## src/rtl/merge_2to1_node_if.sv

```systemverilog
`default_nettype none
// ============================================================================
//  Module   : merge_2to1_node_if
//  Purpose  : Bundles the two sorted input streams (A, B), the merged output
//             stream and the order-error flag of merge_2to1_node.
//  Modports : master - the environment side (drives inputs, takes outputs)
//             slave  - the merge node side
//  Signals  : a_valid/a_data/a_ready    sorted input run A
//             b_valid/b_data/b_ready    sorted input run B
//             out_valid/out_data/out_last/out_ready  merged output run
//             order_err                 sticky unsorted-input flag
//  Revision : 1.0 - initial release
// ============================================================================
interface merge_2to1_node_if #(
  parameter int DATA_WIDTH = 8
);
  logic                  a_valid;
  logic [DATA_WIDTH-1:0] a_data;
  logic                  a_ready;
  logic                  b_valid;
  logic [DATA_WIDTH-1:0] b_data;
  logic                  b_ready;
  logic                  out_valid;
  logic [DATA_WIDTH-1:0] out_data;
  logic                  out_last;
  logic                  out_ready;
  logic                  order_err;

  modport master (
    output a_valid, a_data, b_valid, b_data, out_ready,
    input  a_ready, b_ready, out_valid, out_data, out_last, order_err
  );

  modport slave (
    input  a_valid, a_data, b_valid, b_data, out_ready,
    output a_ready, b_ready, out_valid, out_data, out_last, order_err
  );
endinterface
`default_nettype wire

```

## src/rtl/merge_2to1_node.sv

```systemverilog
`default_nettype none
// ============================================================================
//  Module   : merge_2to1_node
//  Purpose  : Merges two ascending runs of RUN_LEN elements into one ascending
//             run of 2*RUN_LEN elements. Ties take A first (stable merge).
//             Output is a single register stage with valid/ready backpressure.
//  Ports    : clk  - single clock, rising edge
//             rst  - synchronous, active-high reset
//             bus  - merge_2to1_node_if.slave (A, B, merged output, order_err)
//  Params   : DATA_WIDTH - element width (unsigned)
//             RUN_LEN    - elements per input run (>= 1)
//  Macro    : MERGE_ORDER_CHECK_EN - when defined, order_err flags an input
//             element smaller than its predecessor on the same side within a
//             run; otherwise order_err is tied low.
//  Revision : 1.0 - initial release
// ============================================================================
module merge_2to1_node #(
  parameter int DATA_WIDTH = 8,
  parameter int RUN_LEN    = 2
) (
  input  wire logic         clk,
  input  wire logic         rst,
  merge_2to1_node_if.slave  bus
);

  localparam int CNT_W = $clog2(RUN_LEN + 1);
  localparam int TOT_W = CNT_W + 1;
  // Counter value at which the next accept fills one side.
  localparam logic [CNT_W-1:0] SIDE_LAST = CNT_W'(RUN_LEN - 1);
  // cnt_a + cnt_b value at which the next accept is the last of the run.
  localparam logic [TOT_W-1:0] RUN_LAST  = TOT_W'(2 * RUN_LEN - 1);

  localparam logic [1:0] MERGE   = 2'd0;
  localparam logic [1:0] DRAIN_A = 2'd1;
  localparam logic [1:0] DRAIN_B = 2'd2;

  logic [1:0]            state;
  logic [CNT_W-1:0]      cnt_a;
  logic [CNT_W-1:0]      cnt_b;
  logic                  vld_q;
  logic [DATA_WIDTH-1:0] data_q;
  logic                  last_q;

  logic                  load_en;
  logic                  a_rdy;
  logic                  b_rdy;
  logic                  acc_a;
  logic                  acc_b;
  logic                  acc;
  logic                  last_elem;
  logic [TOT_W-1:0]      total;

  // The output register can take a new element when it is empty or being
  // drained this cycle; every ready is qualified by this.
  assign load_en = !vld_q || bus.out_ready;

  always_comb begin
    a_rdy = 1'b0;
    b_rdy = 1'b0;
    case (state)
      MERGE: begin
        // Compare only when both heads are present; A wins ties.
        if (bus.a_valid && bus.b_valid) begin
          a_rdy = load_en && (bus.a_data <= bus.b_data);
          b_rdy = load_en && (bus.a_data >  bus.b_data);
        end
      end
      DRAIN_A: a_rdy = load_en;
      DRAIN_B: b_rdy = load_en;
      default: begin
        a_rdy = 1'b0;
        b_rdy = 1'b0;
      end
    endcase
    if (rst) begin
      a_rdy = 1'b0;
      b_rdy = 1'b0;
    end
  end

  assign acc_a     = bus.a_valid && a_rdy;
  assign acc_b     = bus.b_valid && b_rdy;
  assign acc       = acc_a || acc_b;
  assign total     = {1'b0, cnt_a} + {1'b0, cnt_b};
  assign last_elem = (total == RUN_LAST);

  // Run control: counters and merge/drain state.
  always_ff @(posedge clk) begin
    if (rst) begin
      state <= MERGE;
      cnt_a <= '0;
      cnt_b <= '0;
    end else if (acc) begin
      if (last_elem) begin
        state <= MERGE;
        cnt_a <= '0;
        cnt_b <= '0;
      end else begin
        if (acc_a) cnt_a <= cnt_a + 1'b1;
        if (acc_b) cnt_b <= cnt_b + 1'b1;
        case (state)
          MERGE: begin
            // One side exhausted: the rest of the run comes from the other.
            if (acc_a && (cnt_a == SIDE_LAST)) state <= DRAIN_B;
            if (acc_b && (cnt_b == SIDE_LAST)) state <= DRAIN_A;
          end
          DRAIN_A, DRAIN_B: state <= state;
          default:          state <= MERGE;
        endcase
      end
    end else if (state != MERGE && state != DRAIN_A && state != DRAIN_B) begin
      state <= MERGE;
    end
  end

  // Output register: holds while stalled, empties when drained with no input.
  always_ff @(posedge clk) begin
    if (rst) begin
      vld_q  <= 1'b0;
      data_q <= '0;
      last_q <= 1'b0;
    end else if (load_en) begin
      vld_q <= acc;
      if (acc) begin
        data_q <= acc_a ? bus.a_data : bus.b_data;
        last_q <= last_elem;
      end else begin
        last_q <= 1'b0;
      end
    end
  end

  assign bus.a_ready   = a_rdy;
  assign bus.b_ready   = b_rdy;
  assign bus.out_valid = vld_q;
  assign bus.out_data  = data_q;
  assign bus.out_last  = last_q;

`ifdef MERGE_ORDER_CHECK_EN
  logic [DATA_WIDTH-1:0] prev_a;
  logic [DATA_WIDTH-1:0] prev_b;
  logic                  err_q;

  // A non-zero side counter means a predecessor from this run exists.
  always_ff @(posedge clk) begin
    if (rst) begin
      prev_a <= '0;
      prev_b <= '0;
      err_q  <= 1'b0;
    end else begin
      if (acc_a) begin
        prev_a <= bus.a_data;
        if ((cnt_a != '0) && (bus.a_data < prev_a)) err_q <= 1'b1;
      end
      if (acc_b) begin
        prev_b <= bus.b_data;
        if ((cnt_b != '0) && (bus.b_data < prev_b)) err_q <= 1'b1;
      end
    end
  end

  assign bus.order_err = err_q;
`else
  assign bus.order_err = 1'b0;
`endif

endmodule
`default_nettype wire
```

## src/flat_wrapper.sv

```systemverilog
// flat-port wrapper written by rule: the top's interface ports become plain ports
module merge_2to1_node_flat 
#(
  parameter int DATA_WIDTH = 8,
  parameter int RUN_LEN    = 2
)
  (clk, rst, bus_a_valid, bus_a_data, bus_b_valid, bus_b_data, bus_out_ready, bus_a_ready, bus_b_ready, bus_out_valid, bus_out_data, bus_out_last, bus_order_err);
  merge_2to1_node_if #(.DATA_WIDTH(DATA_WIDTH)) bus_i ();
  input  wire logic clk;
  input  wire logic rst;
  input wire logic [$bits(bus_i.a_valid)-1:0] bus_a_valid;
  input wire logic [$bits(bus_i.a_data)-1:0] bus_a_data;
  input wire logic [$bits(bus_i.b_valid)-1:0] bus_b_valid;
  input wire logic [$bits(bus_i.b_data)-1:0] bus_b_data;
  input wire logic [$bits(bus_i.out_ready)-1:0] bus_out_ready;
  output wire logic [$bits(bus_i.a_ready)-1:0] bus_a_ready;
  output wire logic [$bits(bus_i.b_ready)-1:0] bus_b_ready;
  output wire logic [$bits(bus_i.out_valid)-1:0] bus_out_valid;
  output wire logic [$bits(bus_i.out_data)-1:0] bus_out_data;
  output wire logic [$bits(bus_i.out_last)-1:0] bus_out_last;
  output wire logic [$bits(bus_i.order_err)-1:0] bus_order_err;
  assign bus_i.a_valid = bus_a_valid;
  assign bus_i.a_data = bus_a_data;
  assign bus_i.b_valid = bus_b_valid;
  assign bus_i.b_data = bus_b_data;
  assign bus_i.out_ready = bus_out_ready;
  assign bus_a_ready = bus_i.a_ready;
  assign bus_b_ready = bus_i.b_ready;
  assign bus_out_valid = bus_i.out_valid;
  assign bus_out_data = bus_i.out_data;
  assign bus_out_last = bus_i.out_last;
  assign bus_order_err = bus_i.order_err;
  merge_2to1_node #(.DATA_WIDTH(DATA_WIDTH), .RUN_LEN(RUN_LEN)) u_core (.clk(clk), .rst(rst), .bus(bus_i));
endmodule
```

## config.mk

```make
export PLATFORM = ihp-sg13g2
export DESIGN_NAME = merge_2to1_node_flat
export DESIGN_NICKNAME = d
export VERILOG_FILES = /design/src/rtl/merge_2to1_node_if.sv /design/src/rtl/merge_2to1_node.sv /design/src/flat_wrapper.sv
export SDC_FILE = /design/constraint.sdc
export NUM_CORES = 1
export LEC_CHECK = 0
export ABC_CLOCK_PERIOD_IN_PS = 1350
export BUFFER_PORTS_ARGS = -buffer_cell sg13g2_buf_2
export CAP_MARGIN = 20
export CORE_AREA = 18 18 85 88
export DETAILED_ROUTE_END_ITERATION = 10
export DIE_AREA = 0 0 103 106
export PLACE_DENSITY = 0.83
export SYNTH_ARGS = -nofsm -noshare
export SYNTH_HDL_FRONTEND = slang
export SYNTH_SLANG_ARGS = --single-unit
```

## constraint.sdc

```tcl
create_clock -name clk -period 1.35 [get_ports clk]
set_clock_uncertainty 0.15 [all_clocks]
set_input_delay 0.0675 -clock clk [delete_from_list [all_inputs] [get_ports clk]]
set_output_delay 0.0675 -clock clk [all_outputs]
set_load 0.1 [all_outputs]
```

# After elaboration in Yosys (flattened, before gate mapping)
# Index checks and enable logic that the tools add are counted.
# word_totals
regBits	16
latch_bits	0
mem_bits_rw	0
rom_bits	0
elab_cells	60
n_memories	0
# classes
n_addsub	3
multipliers	0
div	0
n_lt_le_gt_ge	2
eq_ne	9
shift	0
muxes	18
bitwise_logic	0
reduce_logical	22
# ops
cell	n
$mux 2	9
$logic_and 1x1->1	9
$gt 8x8->1	1
$le 8x8->1	1
$mux 8	1
$reduce_bool 2->1	4
$eq 2x1->1 const B	3
$reduce_and 2->1	3
$mux 1	5
$ne 5x5->1 const B	1
$add 2x1->2 const B	2
$pmux 1 s2	2
$pmux 2 s2	1
$add 2x2->3	1
$eq 3x2->1 const B	1
$ne 3x3->1 const B	1
$reduce_and 3->1	1
$eq 2x2->1 const B	1
$logic_not 2->1	1
$logic_or 1x1->1	2
$ne 2x1->1 const B	1
$ne 2x2->1 const B	1
$reduce_or 2->1	1
$logic_not 1->1	1

# Longest topological paths before layout
# Gate-level depths: netlist of run 1.
# depth
ltp_word	13
depth_mapped	10

# Worst setup path after synthesis of run 1
# No wires, ideal clock.
# synth_path
kind	reg2reg
start	reg u_core.vld_q (netlist: u_core.bus.out_valid)
end	reg u_core.data_q[1] (netlist: u_core.bus.out_data[1])
t_arrival_ps	1523
slack_ps	-462
stages_incl_launch_ff	10
n_path_buf	2
period_less_slack_ps	1812
cell_sequence	dfrbpq_1 nor2b_1 nor3_1 nand2_1 nor2_1 a221oi_1 buf_2 buf_2 a21oi_1 a221oi_1
# synth_via
elab_chain_len	9
word_cells_on_any_way	15
cone_classes	7 x mux; 8 x reduce/logical
# synth_lines
element	line	rtl
from (decl)	merge_2to1_node.sv:40	logic vld_q;
from (signal assigned)	merge_2to1_node.sv:119	vld_q <= 1'b0;
from (signal assigned)	merge_2to1_node.sv:123	vld_q <= acc;
$logic_not 1->1 *	merge_2to1_node.sv:55	assign load_en = !vld_q || bus.out_ready;
$logic_or 1x1->1 *	merge_2to1_node.sv:55	
$logic_and 1x1->1, on equally long branches	merge_2to1_node.sv:64, merge_2to1_node.sv:65	
$mux 1	merge_2to1_node.sv:63	if (bus.a_valid && bus.b_valid) begin
$pmux 1 s2	merge_2to1_node.sv:60	case (state)
$mux 1	merge_2to1_node.sv:75	if (rst) begin
$logic_and 1x1->1, on equally long branches	merge_2to1_node.sv:81, merge_2to1_node.sv:82	
$logic_or 1x1->1	merge_2to1_node.sv:83	assign acc = acc_a || acc_b;
$reduce_and 2->1 (no source line)	n/a	
to (signal assigned)	merge_2to1_node.sv:125	data_q <= acc_a ? bus.a_data : bus.b_data;
to (decl)	merge_2to1_node.sv:41	logic [DATA_WIDTH-1:0] data_q;
# Every way passes the cells marked *; elsewhere a longest branch is shown, timed or not.
# A chain may end at the register's enable or synchronous reset.

# Final worst setup path of run 1
# layout_path
start	reg u_core.state[0]
end	reg u_core.state[0]
# layout_via
elab_chain_len	9
word_cells_on_any_way	26
cone_classes	6 x eq/ne; 8 x mux; 12 x reduce/logical
# layout_lines
element	line	rtl
from (decl)	merge_2to1_node.sv:37	logic [1:0] state;
from (signal assigned)	merge_2to1_node.sv:107	DRAIN_A, DRAIN_B: state <= state;
$eq 2x2->1 / $logic_not 2->1 (equally long branches)	merge_2to1_node.sv:60, merge_2to1_node.sv:101	
$pmux 1 s2	merge_2to1_node.sv:60	
$mux 1	merge_2to1_node.sv:75	
$logic_and 1x1->1	merge_2to1_node.sv:82	assign acc_b = bus.b_valid && b_rdy;
$logic_and 1x1->1	merge_2to1_node.sv:105	if (acc_b && (cnt_b == SIDE_LAST)) state <= DRAIN_A;
$mux 2	merge_2to1_node.sv:105	
$pmux 2 s2	merge_2to1_node.sv:101	case (state)
$mux 2	merge_2to1_node.sv:94	if (last_elem) begin
$mux 2	merge_2to1_node.sv:93	end else if (acc) begin
# Several ways; a longest one is shown, not always the timed one.

==> results of run 1 <==
per-layer routing:
metal,share of wire [%],routed length (µm)
Metal5,0,0
Metal4,9.5,572
Metal2,55,3320
Metal3,35,2100
registers in the layout, indices dropped and copies added, names as in the netlist:
name                  count
u_core.state              2
u_core.cnt_b              2
u_core.bus.out_last       1
u_core.bus.out_data       8
u_core.cnt_a              2
u_core.bus.out_valid      1
repair_timing:
item                                    CTS  global route
pin swaps                                21            18
resized for setup                        23            17
setup buffers                            16            10
endpoints found under the setup margin   16            18
hold endpoints to repair                  4             0
hold buffers                              4             0
cell families (layout without fill, tap and decap cells):
| group | Yosys count | after routing | share of synthesized area, % |
|---|---|---|---|
| other | 2 | 17 | 0.684 |
| muxes | 4 | 4 | 3.42 |
| AOI/OAI and AO/OA | 36 | 36 | 17.9 |
| and+or+nand+nor | 66 | 66 | 27.9 |
| DFF | 16 | 16 | 36.9 |
| xor gates and xnor gates | 10 | 10 | 6.84 |
| buffers and inverters | 20 | 125 | 6.33 |
where the power goes:
group	switching (W)	total [W]	internal, W
Sequential	0.00000881	0.000670	0.000661
Clock	0.000127	0.000225	0.0000984
Combinational	0.000148	0.000274	0.000126
Total	0.000284	0.00117	0.000885
cell usage after synthesis (all sizes together):
cell type / number
dfrbpq: 16
nand3: 2
nor2b: 7
tiehi: 1
and3: 1
inv: 13
nor3: 9
or2: 1
nand2b: 9
nand2: 9
buf: 7
mux2: 4
nor4: 4
o21ai: 9
a22oi: 2
tielo: 1
a221oi: 8
nand4: 3
xnor2: 10
a21o: 2
nor2: 16
and2: 3
a21oi: 15
or3: 1
nand3b: 1
worst max path at each step:
stage	to	slack, ns
final	u_core.state[0]$_SDFFE_PP0P_	-0.20
after global routing	u_core.bus.out_data[3]$_SDFFE_PP0P_	-0.30
after CTS	u_core.bus.out_data[7]$_SDFFE_PP0P_	-0.09
after detailed placement	u_core.bus.out_data[4]$_SDFFE_PP0P_	-0.28
after global placement	u_core.cnt_a[0]$_SDFFE_PP0P_	-0.19
after floorplan	u_core.bus.out_data[1]$_SDFFE_PP0P_	-0.18
layout make-up:
type,instances,share of cell area (%)
clock buffers,8,1.91
multi-input cells,116,37.9
tie cells,17,3.51
inverters,13,2.02
repair buffers,104,32.2
flip-flops and latches,16,22.4
placed cells by master (no fill, tap or decap), types with 7 or more instances in the layout:
master | synthesis | final
buf_1 | 3 | 57
buf_2 | 3 | 38
tiehi | 1 | 16
dfrbpq_1 | 16 | 15
inv_1 | 13 | 13
a21oi_1 | 15 | 10
xnor2_1 | 10 | 10
nor2_1 | 16 | 10
o21ai_1 | 9 | 9
nand2b_1 | 9 | 9
a221oi_1 | 8 | 8
buf_8 | 0 | 7
through the flow:
stage / setup TNS (ns) / std cells
floorplan: -1.83 / 169
global placement: -2.39 / 240
detailed placement: -3.06 / 240
CTS: -0.749 / 266
global route: -4.18 / 274
finish: -2.47 / 274
critical path: cells and delay by family (launching register included):
family / cells / cell delay (ns)
buf+inv: 3 / 0.32
simple gates: 6 / 0.60
flops: 1 / 0.19
compound gates: 2 / 0.16
==> impl_metrics.toml, run 1 <==
[floorplan]
die-width_um = 103
rows = 18
core-area_um2 = 4540
num_io_pins = 34
taps = 0
initial_core_util_pct = 46.8
dieHeight_um = 106
dieArea_um2 = 10900

[placed_design]
post-place-ws_ns = -0.276
hpwl_um = 3830
dpl-instance-area_um2 = 2920
portBuffers = 32
gp_congestion = 0.456

[clocking]
cts-buffers-inserted = 5
htreeDepth = 2
clk_latency_ns = 0.20
cts_tree = "done"
cts_buffer_depth = 2
path_clk_slew_ns = 0.06
cts.sinks = 16
root_buffer = "buf_2"

[timing]
rsz0062_at_grt = "true"
fin_crit_sh_pct = 115
drv_fanout = 0
setup_ws_ns = -0.201
slew_headroom_pct = 85.3
setup_viol = 18
worst_pin_slew_ns = 0.369
final-hold-violation-count = 0
drv_slew = 0
clock.fmax_ghz = 0.645
fin_crit_ns = 1.55
holdWs_ns = 0.0137

[synth]
synth_cells = 154
synth_area_um2 = 2120
synth_top_area_share_pct = 36.9
ys_ff_latch = 16
yosysSeqAreaShare_pct = 36.9
synth.distinct_cells = 29
synth.avg_cell_area_um2 = 13.8
synth_top_area_cell = "dfrbpq_1"
ys_warn_count = 1
ys_top_cells_by_area = "dfrbpq_1 (37%), xnor2_1 (6.8%), a21oi_1 (6.4%), a221oi_1 (5.5%), nor2_1 (5.5%)"

[power]
ir_drop_mv = 2.90
power.density_nw_per_um2 = 333
power_w = 0.00117
p_leak_nw = 97.3

[setup_path]
r2r-start = "u_core.state[0]$_SDFFE_PP0P_"
cp_cell_sequence = "nand3b_1 -> buf_1 -> nor3_2 -> nand2_2 -> nor2_2 -> a221oi_1 -> buf_4 -> buf_1 -> nor4_2 -> a21oi_1 -> nor3_1"
path_max_fanout = 6
worstPathRequired_ns = 1.27
worstPathArrival_ns = 1.47
slowest_stage = "dfrbpq_1"
crit_path_end_kind = "flop"
rr_worst_depth = 11
crit_start = "u_core.state[0]$_SDFFE_PP0P_"
cp_slowest_stage_delay_ns = 0.19
reg2reg_slack_ns = -0.20
cpMostUsedCell = "buf_1"
rr_endpoint = "u_core.state[0]$_SDFFE_PP0P_"
startpoint_type = "flop"
crit_type = "flop to flop"

[drt]
route.detailed.drc = 0
drt_iter0_markers = 92
routed_wirelength_um = 5990
wl_per_cell_um = 21.9
vias = 1521
viasPerCell = 5.55
firstDrtPassIters = 4
final_antenna_net_count = 0

[grt]
grt_use_metal2_pct = 22.1
busiest_layer = "Metal2"
first_global_vias = 1438
grt_use_metal4_pct = 0.280
grt_use_metal3_pct = 9.76
track_usage_pct = 7.52
grt_pass1_wl_um = 8900
antenna_found_initial = 0
gr-total-overflow = 0
grt_max_degree = 9

[final_layout]
post-route-util_pct = 77.3
post-route-cell-area_um2 = 3510
drive_gt1_share_pct = 29.2
regArea_um2 = 786
multiInputGateArea_um2 = 1330
nFillCells = 176
areaGrowthSynthToFinish_pct = 65.4
layout.nets = 294
antennaDiodeCount = 0

[job]
maxCapViolCount = 0

[worst_hold_path]
min_to = "u_core.bus.out_data[4]$_SDFFE_PP0P_"
hold_start = "bus_a_data[4]"
hold_depth = 4
hp-class = "input port to flop"

[outcome]
violations = "setup timing"
status = "finished, violations left"
No activity file was read; power rests on OpenSTA's default activity.
==> inputs of run 2 (changes only) <==
Settings changed: RECOVER_POWER set to 25, SLEW_MARGIN set to 15.
==> run 2 against run 1 <==
  * The flow still finishes with violations (setup timing)
  * Total power hardly changed
  * Global-route usage stayed put
  * Clock power hardly changed
  * First-iteration DRC count is 5.4% lower
  * Via count is 0.20% higher
  * Cell count stayed put
  * Maximum frequency hardly changed
  * Largest cell class unchanged
  * Largest power group unchanged
==> impl_metrics.toml, run 2 (synthesized netlist as in run 1, its figures left out) <==
[clocking]
root_buffer = "buf_2"
cts_buffer_depth = 2
cts.sinks = 16
path_clk_slew_ns = 0.06
htreeDepth = 2
clk_latency_ns = 0.20
cts-buffers-inserted = 5
cts_tree = "done"

[timing]
setup_ws_ns = -0.201
slew_headroom_pct = 83.2
fin_crit_sh_pct = 115
drv_slew = 0
fin_crit_ns = 1.55
drv_fanout = 0
holdWs_ns = 0.0130
setup_viol = 18
clock.fmax_ghz = 0.645
worst_pin_slew_ns = 0.420
rsz0062_at_grt = "true"
final-hold-violation-count = 0

[placed_design]
gp_congestion = 0.456
dp.cells = 240
hpwl_um = 3830
portBuffers = 32

[setup_path]
cp_cell_sequence = "nand3b_1 -> buf_1 -> nor3_2 -> nand2_2 -> nor2_2 -> a221oi_1 -> buf_4 -> buf_1 -> nor4_2 -> a21oi_1 -> nor3_1"
reg2reg_slack_ns = -0.20
worstPathRequired_ns = 1.27
crit_type = "flop to flop"
cpMostUsedCell = "buf_1"
r2r-start = "u_core.state[0]$_SDFFE_PP0P_"
crit_end = "u_core.state[0]$_SDFFE_PP0P_"
rr_endpoint = "u_core.state[0]$_SDFFE_PP0P_"
rr_worst_depth = 11
crit_family = "simple AND/OR/NAND/NOR gates"
cp.buffers_inverters = 3
crit_path_end_kind = "flop"
worstPathArrival_ns = 1.47
cp_slowest_stage_delay_ns = 0.19
startpoint_type = "flop"
crit_start = "u_core.state[0]$_SDFFE_PP0P_"
path_depth = 11
slowest_stage = "dfrbpq_1"
path_max_fanout = 6

[drt]
final_antenna_net_count = 0
vias = 1524
viasPerCell = 5.56
drt_iter0_markers = 87
firstDrtPassIters = 4
route.detailed.drc = 0
routed_wirelength_um = 5980
wl_per_cell_um = 21.8

[final_layout]
layout.nets = 294
antennaDiodeCount = 0
largest_register_ffs = 8
drive_gt1_share_pct = 28.5
instances_no_fill = 274
most-common-layout-cells = "buf_1 (59), buf_2 (36), tiehi (16), dfrbpq_1 (15), inv_1 (13)"
areaGrowthSynthToFinish_pct = 65.2
final_common_cell = "buf_1"

[floorplan]
die-width_um = 103
taps = 0
core-area_um2 = 4540
initial_core_util_pct = 46.8
dieHeight_um = 106
num_io_pins = 34
dieArea_um2 = 10900
rows = 18

[power]
p_clk_share_pct = 19.3
seqPwrFrac_pct = 57.3
combPwrFrac_pct = 23.4
ir_drop_mv = 2.93
p_leak_nw = 97.1
p_sw_w = 0.000284
intPower_w = 0.000885
switching_share_pct = 24.3
power.density_nw_per_um2 = 333

[worst_hold_path]
hp-class = "input port to flop"
hold_depth = 4

[grt]
antenna_found_initial = 0
track_usage_pct = 7.52
first_global_vias = 1438
grt_pass1_wl_um = 8900
gr-total-overflow = 0
grt_max_degree = 9

[outcome]
violations = "setup timing"
status = "finished, violations left"

[job]
maxCapViolCount = 0
[run 2: changes by cell type in the layout (fill, tap and decap cells not counted)]
cell	change
buf_2	-2
buf_1	+2
[run 2: worst register-to-register path, stage by stage (launching register included)]
cell,delay [ns]
dfrbpq_1,0.19
nand3b_1,0.16
buf_1,0.12
nor3_2,0.11
nand2_2,0.08
nor2_2,0.05
a221oi_1,0.10
buf_4,0.13
buf_1,0.08
nor4_2,0.12
a21oi_1,0.06
nor3_1,0.08
[run 2: what timing repair did]
action | CTS | global route
endpoints found under the setup margin | 16 | 18
setup buffers | 16 | 10
resized for setup | 23 | 17
endpoints found under the hold margin | 4 | 0
pin swaps | 21 | 18
hold buffers | 4 | 0
[run 2: stage by stage]
step                      area (µm²)  util [%]  worst slack, ns  setup TNS (ns)  total power (W)
after global routing            3510      77.3           -0.300           -4.18          0.00121
after global placement          2920      64.3           -0.193           -2.39         0.000893
final                           3510      77.3           -0.201           -2.46          0.00117
after floorplan                 2280         -           -0.178           -1.83         0.000814
after detailed placement        2920      64.3           -0.276           -3.06         0.000897
after CTS                       3330      73.5          -0.0868          -0.749          0.00115
[run 2: how the worst min path moves through the flow]
stage | start | to | slack, ns
after floorplan | bus_a_data[0] | u_core.bus.out_data[0]$_SDFFE_PP0P_ | 0.03
after global placement | u_core.bus.out_last$_SDFFE_PP0P_ | u_core.bus.out_last$_SDFFE_PP0P_ | 0.14
after detailed placement | u_core.bus.out_last$_SDFFE_PP0P_ | u_core.bus.out_last$_SDFFE_PP0P_ | 0.15
after CTS | rst | u_core.bus.out_data[2]$_SDFFE_PP0P_ | 0.005
after global routing | bus_a_data[4] | u_core.bus.out_data[4]$_SDFFE_PP0P_ | 0.005
final | bus_a_data[4] | u_core.bus.out_data[4]$_SDFFE_PP0P_ | 0.01
[run 2: routing by layer]
metal | part of all wire [%] | routed length [µm] | track usage [%] | vias up
Metal1 | - | - | - | 771
Metal2 | 56 | 3330 | 22.1 | 679
Metal3 | 35 | 2100 | 9.76 | 74
Metal4 | 9.3 | 558 | 0.280 | 0
Metal5 | 0 | 0 | 0 | -
[run 2: area by class of cell]
cell class                 instances  area, µm²
sequential                        16        786
clock buffer                       8       67.1
tie                               17        123
inverter                          13       70.8
fill                             178       1030
timing repair buffer             104       1130
multi-input combinational        116       1330
[run 2: power by group through the flow]
stage	clock network (W)	registers [W]	logic, W
CTS	0.000226	0.000669	0.000250
finish	0.000225	0.000670	0.000274
global placement	0	0.000679	0.000213
global route	0.000250	0.000670	0.000294
detailed placement	0	0.000680	0.000217
floorplan	0	0.000713	0.000101
==> inputs of run 3 (changes only) <==
Settings changed: CORE_AREA 18 18 85 88 to 20 20 87 90, DIE_AREA 0 0 103 106 to 0 0 107 110, HOLD_SLACK_MARGIN set to 0.06.
==> run 3 against run 2 <==
  * The flow still finishes with violations (setup timing)
  * Clock power increased by 4%
  * Total power grew 3.3%
  * Core utilization increased by 7.4 points
  * Worst setup slack worse by 0.10 ns
  * Die area up 7.8%
  * Critical path depth fell by 1
  * Combinational power grew 11%
  * Non-clock buffer count up 7
  * Largest cell class unchanged
  * Highest routed layer unchanged
==> impl_metrics.toml, run 3 (synthesized netlist as in run 1, its figures left out) <==
[clocking]
root_buffer = "buf_2"
cts.sinks = 16
cts_buffer_depth = 2
clk_latency_ns = 0.21
path_clk_slew_ns = 0.06
cts_tree = "done"
htreeDepth = 2
cts-buffers-inserted = 5

[final_layout]
layout.nets = 301
drive_gt1_share_pct = 28.8
instances_no_fill = 281
antennaDiodeCount = 0
nFillCells = 131
final_common_cell = "buf_1"
most-common-layout-cells = "buf_1 (55), buf_2 (39), tiehi (16), dfrbpq_1 (15), inv_1 (13)"
largest_register_ffs = 8
areaGrowthSynthToFinish_pct = 70.9

[timing]
worst_pin_slew_ns = 0.427
fin_crit_ns = 1.66
setup_viol = 18
final-hold-violation-count = 0
setup_ws_ns = -0.306
drv_fanout = 0
fin_crit_sh_pct = 123
rsz0062_at_grt = "true"
slew_headroom_pct = 83.0
clock.fmax_ghz = 0.604
holdWs_ns = 0.0819
drv_slew = 0

[drt]
route.detailed.drc = 0
firstDrtPassIters = 4
vias = 1813
viasPerCell = 6.45
dr_wl_metal3_um = 2940
drt_iter0_markers = 216
final_antenna_net_count = 0
wl_per_cell_um = 30.5
routed_wirelength_um = 8570
wl_metal4_um = 1570
drt-metal2-wl_um = 4060

[power]
switching_share_pct = 25.9
combPwrFrac_pct = 25.2
p_leak_nw = 80.0
ir_drop_mv = 2.84
p_sw_w = 0.000313
seqPwrFrac_pct = 55.5
intPower_w = 0.000894
power.density_nw_per_um2 = 333
p_clk_share_pct = 19.3

[grt]
gr-total-overflow = 0
grt_pass1_wl_um = 11000
grt_use_metal2_pct = 23.4
first_global_vias = 1616
track_usage_pct = 8.68
busiest_layer = "Metal2"
grt_use_metal3_pct = 10.5
grt_use_metal4_pct = 2.41
antenna_found_initial = 0
grt_max_degree = 9

[setup_path]
crit_type = "flop to flop"
path_max_fanout = 5
worstPathRequired_ns = 1.23
worstPathArrival_ns = 1.54
crit_path_end_kind = "flop"
startpoint_type = "flop"

[floorplan]
num_io_pins = 34
rows = 17
dieHeight_um = 110
taps = 0
die-width_um = 107
core-area_um2 = 4290
dieArea_um2 = 11800
initial_core_util_pct = 49.5

[placed_design]
portBuffers = 32
post-place-ws_ns = -0.234
hpwl_um = 4360
dp.cells = 234
gp_congestion = 0.471

[job]
maxCapViolCount = 0

[worst_hold_path]
hp-class = "input port to flop"

[outcome]
violations = "setup timing"
status = "finished, violations left"
-- run 3: area by class of cell --
class | count | area, µm² | area share [%]
repair buffers | 111 | 1260 | 34.8
multi-input cells | 116 | 1320 | 36.4
inverters | 13 | 70.8 | 1.95
clock buffers | 8 | 67.1 | 1.85
tie cells | 17 | 123 | 3.40
flip-flops and latches | 16 | 786 | 21.6
-- run 3: stage by stage --
step | util (%) | TNS (ns) | power, W | area (µm²)
floorplan | - | -1.83 | 0.000814 | 2280
global placement | 67.3 | -1.63 | 0.000889 | 2890
detailed placement | 67.3 | -2.59 | 0.000899 | 2890
CTS | 78.3 | -1.05 | 0.00115 | 3360
global route | 84.6 | -4.61 | 0.00124 | 3630
finish | 84.6 | -3.41 | 0.00121 | 3630
-- run 3: critical path, cell delays in order, from the launching register on --
cell,delay [ns]
dfrbpq_1,0.19
nand3b_1,0.12
buf_2,0.11
nor4_2,0.10
o21ai_1,0.07
a21oi_1,0.10
a221oi_1,0.08
buf_2,0.16
buf_8,0.09
nand2b_1,0.11
a221oi_1,0.21
-- run 3: what timing repair did --
| action | CTS | global route |
|---|---|---|
| setup endpoints to repair | 16 | 18 |
| endpoints found under the hold margin | 8 | 0 |
| hold buffers | 11 | 0 |
| pin swaps | 14 | 15 |
| gates resized for setup | 18 | 24 |
| setup buffers | 14 | 17 |
-- run 3: metal layers --
metal | share of wire (%) | vias up
Metal5 | 0 | -
Metal4 | 18 | 0
Metal2 | 47 | 850
Metal3 | 34 | 180
Metal1 | - | 783
-- run 3: final timing paths --
| kind | slack, ns | end | depth (start not counted) | from |
|---|---|---|---|---|
| setup / recovery | -0.31 | u_core.bus.out_data[1]$_SDFFE_PP0P_ | 10 | u_core.state[0]$_SDFFE_PP0P_ |
| hold / removal | 0.08 | u_core.bus.out_data[2]$_SDFFE_PP0P_ | 5 | bus_a_data[2] |
| setup reg to reg | -0.31 | u_core.bus.out_data[1]$_SDFFE_PP0P_ | 10 | u_core.state[0]$_SDFFE_PP0P_ |
| hold reg to reg | 0.21 | u_core.bus.out_data[2]$_SDFFE_PP0P_ | 2 | u_core.bus.out_data[2]$_SDFFE_PP0P_ |
-- run 3: power groups by stage --
stage / Clock, W / Sequential [W] / Combinational (W)
floorplan: 0 / 0.000713 / 0.000101
CTS: 0.000224 / 0.000670 / 0.000258
detailed placement: 0 / 0.000681 / 0.000218
finish: 0.000233 / 0.000670 / 0.000304
global placement: 0 / 0.000679 / 0.000210
global route: 0.000247 / 0.000671 / 0.000319
